`src/rtl/clock_with_mode_fsm.sv`:
```
// clock_with_mode_fsm: one-second-per-cycle clock/calendar with alarm, countdown timer and 12/24h display
module clock_with_mode_fsm (
    input  logic        clk,
    input  logic        reset,
    input  logic        mode_btn,
    input  logic        add_hour,
    input  logic        add_minute,
    input  logic        set_timer_btn,
    input  logic        set_alarm_btn,
    input  logic        AM_mode,
    output logic [5:0]  sec,
    output logic [5:0]  min,
    output logic [5:0]  hr,
    output logic        AM_PM,
    output logic [4:0]  day,
    output logic [3:0]  month,
    output logic [11:0] year,
    output logic        timer_buzzer,
    output logic        alarm_buzzer,
    output logic [5:0]  timer_min_left,
    output logic [5:0]  timer_sec_left
);
    typedef enum logic [1:0] {CLOCK = 2'd0, SET_TIMER = 2'd1, SET_ALARM = 2'd2} state_t;

    state_t      state_q, state_d;
    logic [4:0]  btn_q, btn_d, btn_e;
    logic [4:0]  hr24_q, hr24_d, alarm_hr_q, alarm_hr_d, day_q, day_d;
    logic [5:0]  min_q, min_d, sec_q, sec_d, alarm_min_q, alarm_min_d;
    logic [5:0]  t_min_q, t_min_d, t_sec_q, t_sec_d;
    logic [3:0]  month_q, month_d;
    logic [11:0] year_q, year_d;
    logic        alarm_en_q, alarm_en_d, running_q, running_d, buzz_q, buzz_d;
    logic        mode_e, hour_e, minute_e, timer_e, alarm_e, start, arm, adj;
    logic        leap;
    logic [4:0]  mdays, h12;

    // Rising-edge detection; each button compared against its own previous sample
    always_comb begin
        btn_d = {mode_btn, add_hour, add_minute, set_timer_btn, set_alarm_btn};
        btn_e = btn_d & ~btn_q;
        {mode_e, hour_e, minute_e, timer_e, alarm_e} = btn_e;
        start = timer_e && state_q == SET_TIMER && !mode_e;
        arm   = alarm_e && state_q == SET_ALARM && !mode_e;
        adj   = state_q == CLOCK && (hour_e || minute_e);
    end

    // Month length for the current month/year
    always_comb begin
        leap  = ((year_q % 12'd4) == 12'd0 && (year_q % 12'd100) != 12'd0) || (year_q % 12'd400) == 12'd0;
        mdays = (month_q == 4'd2) ? (leap ? 5'd29 : 5'd28) :
                (month_q == 4'd4 || month_q == 4'd6 || month_q == 4'd9 || month_q == 4'd11) ? 5'd30 : 5'd31;
    end

    // Mode FSM next state; mode button takes priority over confirm buttons
    always_comb begin
        state_d = state_q;
        if (mode_e)
            state_d = (state_q == CLOCK) ? SET_TIMER : (state_q == SET_TIMER) ? SET_ALARM : CLOCK;
        else if (start || arm)
            state_d = CLOCK;
    end

    // Timekeeping: manual adjust in CLOCK freezes seconds, otherwise tick with full carry chain
    always_comb begin
        hr24_d  = hr24_q;
        min_d   = min_q;
        sec_d   = sec_q;
        day_d   = day_q;
        month_d = month_q;
        year_d  = year_q;
        if (adj) begin
            if (hour_e)   hr24_d = (hr24_q == 5'd23) ? 5'd0 : hr24_q + 5'd1;
            if (minute_e) min_d  = (min_q == 6'd59) ? 6'd0 : min_q + 6'd1;
        end else begin
            sec_d = (sec_q == 6'd59) ? 6'd0 : sec_q + 6'd1;
            if (sec_q == 6'd59) begin
                min_d = (min_q == 6'd59) ? 6'd0 : min_q + 6'd1;
                if (min_q == 6'd59) begin
                    hr24_d = (hr24_q == 5'd23) ? 5'd0 : hr24_q + 5'd1;
                    if (hr24_q == 5'd23) begin
                        day_d = (day_q >= mdays) ? 5'd1 : day_q + 5'd1;
                        if (day_q >= mdays) begin
                            month_d = (month_q == 4'd12) ? 4'd1 : month_q + 4'd1;
                            if (month_q == 4'd12) year_d = year_q + 12'd1;
                        end
                    end
                end
            end
        end
    end

    // Alarm setting and arming
    always_comb begin
        alarm_hr_d  = alarm_hr_q;
        alarm_min_d = alarm_min_q;
        alarm_en_d  = alarm_en_q || arm;
        if (state_q == SET_ALARM && hour_e)   alarm_hr_d  = (alarm_hr_q == 5'd23) ? 5'd0 : alarm_hr_q + 5'd1;
        if (state_q == SET_ALARM && minute_e) alarm_min_d = (alarm_min_q == 6'd59) ? 6'd0 : alarm_min_q + 6'd1;
    end

    // Countdown timer: edit in SET_TIMER, decrement with borrow while running, buzz on reaching 00:00
    always_comb begin
        t_min_d   = t_min_q;
        t_sec_d   = t_sec_q;
        running_d = running_q;
        buzz_d    = buzz_q;
        if (state_q == SET_TIMER && minute_e) t_min_d = (t_min_q == 6'd59) ? 6'd0 : t_min_q + 6'd1;
        if (state_q == SET_TIMER && hour_e)   t_sec_d = (t_sec_q == 6'd59) ? 6'd0 : t_sec_q + 6'd1;
        if (running_q) begin
            t_sec_d = (t_sec_q == 6'd0) ? 6'd59 : t_sec_q - 6'd1;
            t_min_d = (t_sec_q == 6'd0) ? t_min_q - 6'd1 : t_min_q;
            if (t_min_q == 6'd0 && t_sec_q == 6'd1) begin
                running_d = 1'b0;
                buzz_d    = 1'b1;
            end
        end
        if (mode_e) buzz_d = 1'b0;
        if (start) begin
            running_d = (t_min_q != 6'd0) || (t_sec_q != 6'd0);
            buzz_d    = 1'b0;
        end
    end

    // State registers with synchronous reset
    always_ff @(posedge clk) begin
        if (reset) begin
            state_q     <= CLOCK;
            btn_q       <= '0;
            hr24_q      <= '0;
            min_q       <= '0;
            sec_q       <= '0;
            day_q       <= 5'd1;
            month_q     <= 4'd1;
            year_q      <= 12'd2000;
            alarm_hr_q  <= '0;
            alarm_min_q <= '0;
            alarm_en_q  <= 1'b0;
            t_min_q     <= '0;
            t_sec_q     <= '0;
            running_q   <= 1'b0;
            buzz_q      <= 1'b0;
        end else begin
            state_q     <= state_d;
            btn_q       <= btn_d;
            hr24_q      <= hr24_d;
            min_q       <= min_d;
            sec_q       <= sec_d;
            day_q       <= day_d;
            month_q     <= month_d;
            year_q      <= year_d;
            alarm_hr_q  <= alarm_hr_d;
            alarm_min_q <= alarm_min_d;
            alarm_en_q  <= alarm_en_d;
            t_min_q     <= t_min_d;
            t_sec_q     <= t_sec_d;
            running_q   <= running_d;
            buzz_q      <= buzz_d;
        end
    end

    // Display and buzzer outputs, purely combinational from registers and AM_mode
    always_comb begin
        h12            = (hr24_q == 5'd0 || hr24_q == 5'd12) ? 5'd12 : (hr24_q > 5'd12) ? hr24_q - 5'd12 : hr24_q;
        hr             = {1'b0, AM_mode ? h12 : hr24_q};
        AM_PM          = AM_mode && hr24_q >= 5'd12;
        sec            = sec_q;
        min            = min_q;
        day            = day_q;
        month          = month_q;
        year           = year_q;
        timer_buzzer   = buzz_q;
        alarm_buzzer   = alarm_en_q && hr24_q == alarm_hr_q && min_q == alarm_min_q;
        timer_min_left = t_min_q;
        timer_sec_left = t_sec_q;
    end
endmodule

```
`config.mk`:
```
export PLATFORM = ihp-sg13g2
export DESIGN_NAME = clock_with_mode_fsm
export DESIGN_NICKNAME = d
export VERILOG_FILES = /design/src/rtl/clock_with_mode_fsm.sv
export SDC_FILE = /design/constraint.sdc
export NUM_CORES = 1
export LEC_CHECK = 0
export ABC_AREA = 1
export BUFFER_PORTS_ARGS = -buffer_cell sg13g2_buf_1
export CAP_MARGIN = 20
export CELL_PAD_IN_SITES_DETAIL_PLACEMENT = 1
export CELL_PAD_IN_SITES_GLOBAL_PLACEMENT = 2
export CORE_UTILIZATION = 39
export CTS_CLUSTER_SIZE = 5
export DETAILED_ROUTE_END_ITERATION = 8
export PLACE_DENSITY = 0.94
export SETUP_SLACK_MARGIN = 0.15
export SLEW_MARGIN = 25
export SYNTH_ARGS = -nofsm -noshare
export SYNTH_HDL_FRONTEND = slang
export SYNTH_SLANG_ARGS = --single-unit
```
`constraint.sdc`:
```
create_clock -name clk -period 7.5 [get_ports clk]
set_input_delay 2.25 -clock clk [delete_from_list [all_inputs] [get_ports clk]]
set_output_delay 2.25 -clock clk [all_outputs]
set_load 0.02 [all_outputs]
```
==> run_results.csv <==
group,metric,value,unit
sta,setup_viol,0,
floorplan,tap_cells,0,
route,drc_errors,0,
clock_network,htreeDepth,4,
synth,ys_seq_area_share,43.5,%
global_route,track_usage,7.60,%
route,ant_nets,0,
finish,syn2layout_area_growth,21.2,%
global_route,grt-ovfl-total,0,
synth,synth-compound-area-share,9.94,%
route,vias_per_cell,5.40,
floorplan,ios,62,
sta,rsz0062_at_grt,"no",
route,firstDrtPassIters,5,
sta,fin_crit,5.00,ns
setup_path,end_kind,"output port",
setup_path,worstPathCellList,"buf_1 -> inv_1 -> nor3_1 -> a22oi_1 -> buf_1",
finish,layout-drive-gt1-share,5.57,%
status,violations,"fanout limit",
flow_run,max-cap-violations,0,
floorplan,core_area,0.0199,mm²
sta,fanout_violations,1,
synth,ys_ff_latch,71,
finish,nets,773,
route,drt_iter0_markers,188,
clock_network,tritoncts.num_buffers,17,
floorplan,die_h,178,µm
synth,synthSimpleGateAreaFrac,33.9,%
sta,fin_crit_sh,66.7,%
setup_path,worstPathArrival,2.75,ns
route,routed.top_layer,"Metal4",
status,outcome,"complete, but fails checks",
floorplan,initial_core_util,40.1,%
global_route,first_global_vias,4542,
setup_path,cp_slowest_stage_delay,0.14,ns
clock_network,holdBufCountCts,0,
setup_path,path_class,"input port to output port",
setup_path,cp-start-kind,"input port",
route,wl_metal3,6830,µm
clock_network,clk_pin_slew,0.03,ns
finish,antennaDiodeCount,0,
setup_path,path_max_fanout,4,
clock_network,cts_setup_buffers,0,
route,drt-metal2-wl,9620,µm
global_route,grt_start_max_net_pins,17,
power,power.density,107,mW/mm²
floorplan,die_area,0.0317,mm²
synth,synthMuxAreaShare,0,%
synth,synth_cell_types,30,
synth,syn_area,0.00799,mm²
power,leakage,602,nW
clock_network,ctsRootBufferMaster,"buf_8",
setup_path,required,5.25,ns
hold_path,hold_class,"flip-flop to flip-flop",
setup_path,crit_path_frequent_cell,"buf_1",
clock_network,numClockSinks,71,
floorplan,die-width,178,µm
sta,fin_skew,0.00898,ns
placement,place_hpwl,13300,µm
synth,avgSynthCellArea,12.9,µm²
sta,tightestPinTransition,0.407,ns
synth,synth_comb_area_leader,"simple AND/OR/NAND/NOR gates",
route,vias,4172,
placement,placed_area,0.00889,mm²
route,drt-total-wl,16600,µm
sta,slew_headroom,83.8,%
finish,fill_cells,1480,
sta,max_freq,200,MHz
route,wl_metal4,162,µm
synth,yosys.area_share.xor_xnor,3.45,%
sta,final_hold_viol_count,0,
setup_path,cpMaxStageDelayCell,"buf_1",
placement,port_buffers,60,
power,ir_worst_vdd,2.08,mV
synth,yosys_warnings,1,
clock_network,cts_tree,"built",
finish,stdcell_area,0.00969,mm²
synth,netlist_instances,620,
placement,gp_congestion,0.504,
setup_path,rrSetupSlack,4.34,ns
route,wl_per_cell,21.5,µm
sta,fin_tns_setup,0,ns
clock_network,clockBufferDepth,2,
clock_network,clk_latency,0.30,ns
global_route,antenna_found_initial,0,
global_route,grt_pass1_wl,28000,µm
sta,drv_slew,0,
clock_network,cts_repair_resize_count,0,
floorplan,row_count,37,
## report_power, final
part	switching, mW	internal, mW
clock	0.136	0.322
sequential	0.00584	0.518
combinational	0.0370	0.0156
## worst max-delay path: cells and delay by family
| kind | cells | cell delay, ns |
|---|---|---|
| buffers and inverters | 3 | 0.28 |
| and+or+nand+nor | 1 | 0.13 |
| AOI/OAI and AO/OA | 1 | 0.09 |
## path summary, 6_finish.rpt
kind	cells past startpoint	to	start
max reg2reg	33	year[2]$_SDFFE_PP0P_	year[8]$_SDFFE_PP1P_
max	5	hr[2]	AM_mode
min reg2reg	2	alarm_hr_q[3]$_SDFFE_PP0P_	alarm_hr_q[3]$_SDFFE_PP0P_
min	2	alarm_hr_q[3]$_SDFFE_PP0P_	alarm_hr_q[3]$_SDFFE_PP0P_
## Yosys cell counts, drive strengths merged
cell type,n,area [µm²]
a21o,2,25.4
a21oi,43,396
a221oi,4,58.1
a22oi,9,97.6
and2,1,9.07
and3,2,25.4
buf,16,132
dfrbpq,71,3480
inv,106,590
nand2,110,860
nand2b,8,72.6
nand3,29,263
nand3b,2,25.4
nand4,13,142
nor2,94,686
nor2b,13,132
nor3,40,363
nor4,12,131
o21ai,24,218
tiehi,1,7.26
tielo,1,7.26
xnor2,17,247
xor2,2,29.0
## routing by layer
metal / global-route usage [%] / vias to the layer above
Metal1: - / 2279
Metal2: 20.1 / 1856
Metal3: 11.3 / 37
Metal4: 0 / 0
Metal5: 0 / -
## placed cells by master, fill, tap and decap left out, types with 24 or more instances in the layout
master and n:
a21oi_1 42, buf_1 72, dfrbpq_1 71, inv_1 112, nand2_1 93, nand3_1 29
nor2_1 93, nor3_1 40, o21ai_1 24, tiehi 71
## sequential cells by signal, summed over array words and instances, names as in the netlist, 6 cells and up
register / flops
alarm_min_q: 6
min: 6
sec: 6
timer_min_left: 6
timer_sec_left: 6
year: 12
## logic make-up after synthesis
kind of cell           after synthesis
XOR/XNOR                            19
flip-flops                          71
other                                2
buffers and inverters              122
AND/OR/NAND/NOR                    324
AO/OA/AOI/OAI                       82
## metrics by stage
stage / hold slack [ns] / power (mW) / std cells / utilization, % / setup WS (ns)
2_1_floorplan: 0.278 / 0.564 / 690 / - / 2.71
3_3_place_gp: 0.301 / 0.578 / 746 / 44.6 / 2.56
3_5_place_dp: 0.310 / 0.581 / 746 / 44.6 / 2.49
4_1_cts: 0.319 / 1.04 / 772 / 48.6 / 2.50
5_1_grt: 0.336 / 1.07 / 772 / 48.6 / 2.47
6_report: 0.315 / 1.04 / 772 / 48.6 / 2.50
## area by class of cell
| class | instances | area [µm²] | share of cell area, % |
|---|---|---|---|
| Timing Repair Buffer | 72 | 523 | 5.39 |
| Inverter | 106 | 590 | 6.09 |
| Clock buffer | 17 | 749 | 7.73 |
| Sequential cell | 71 | 3480 | 35.9 |
| Clock inverter | 9 | 49.0 | 0.506 |
| Tie cell | 72 | 523 | 5.39 |
| Multi-Input combinational cell | 425 | 3780 | 39.0 |
Note: power is estimated with default switching activity, not from simulation.
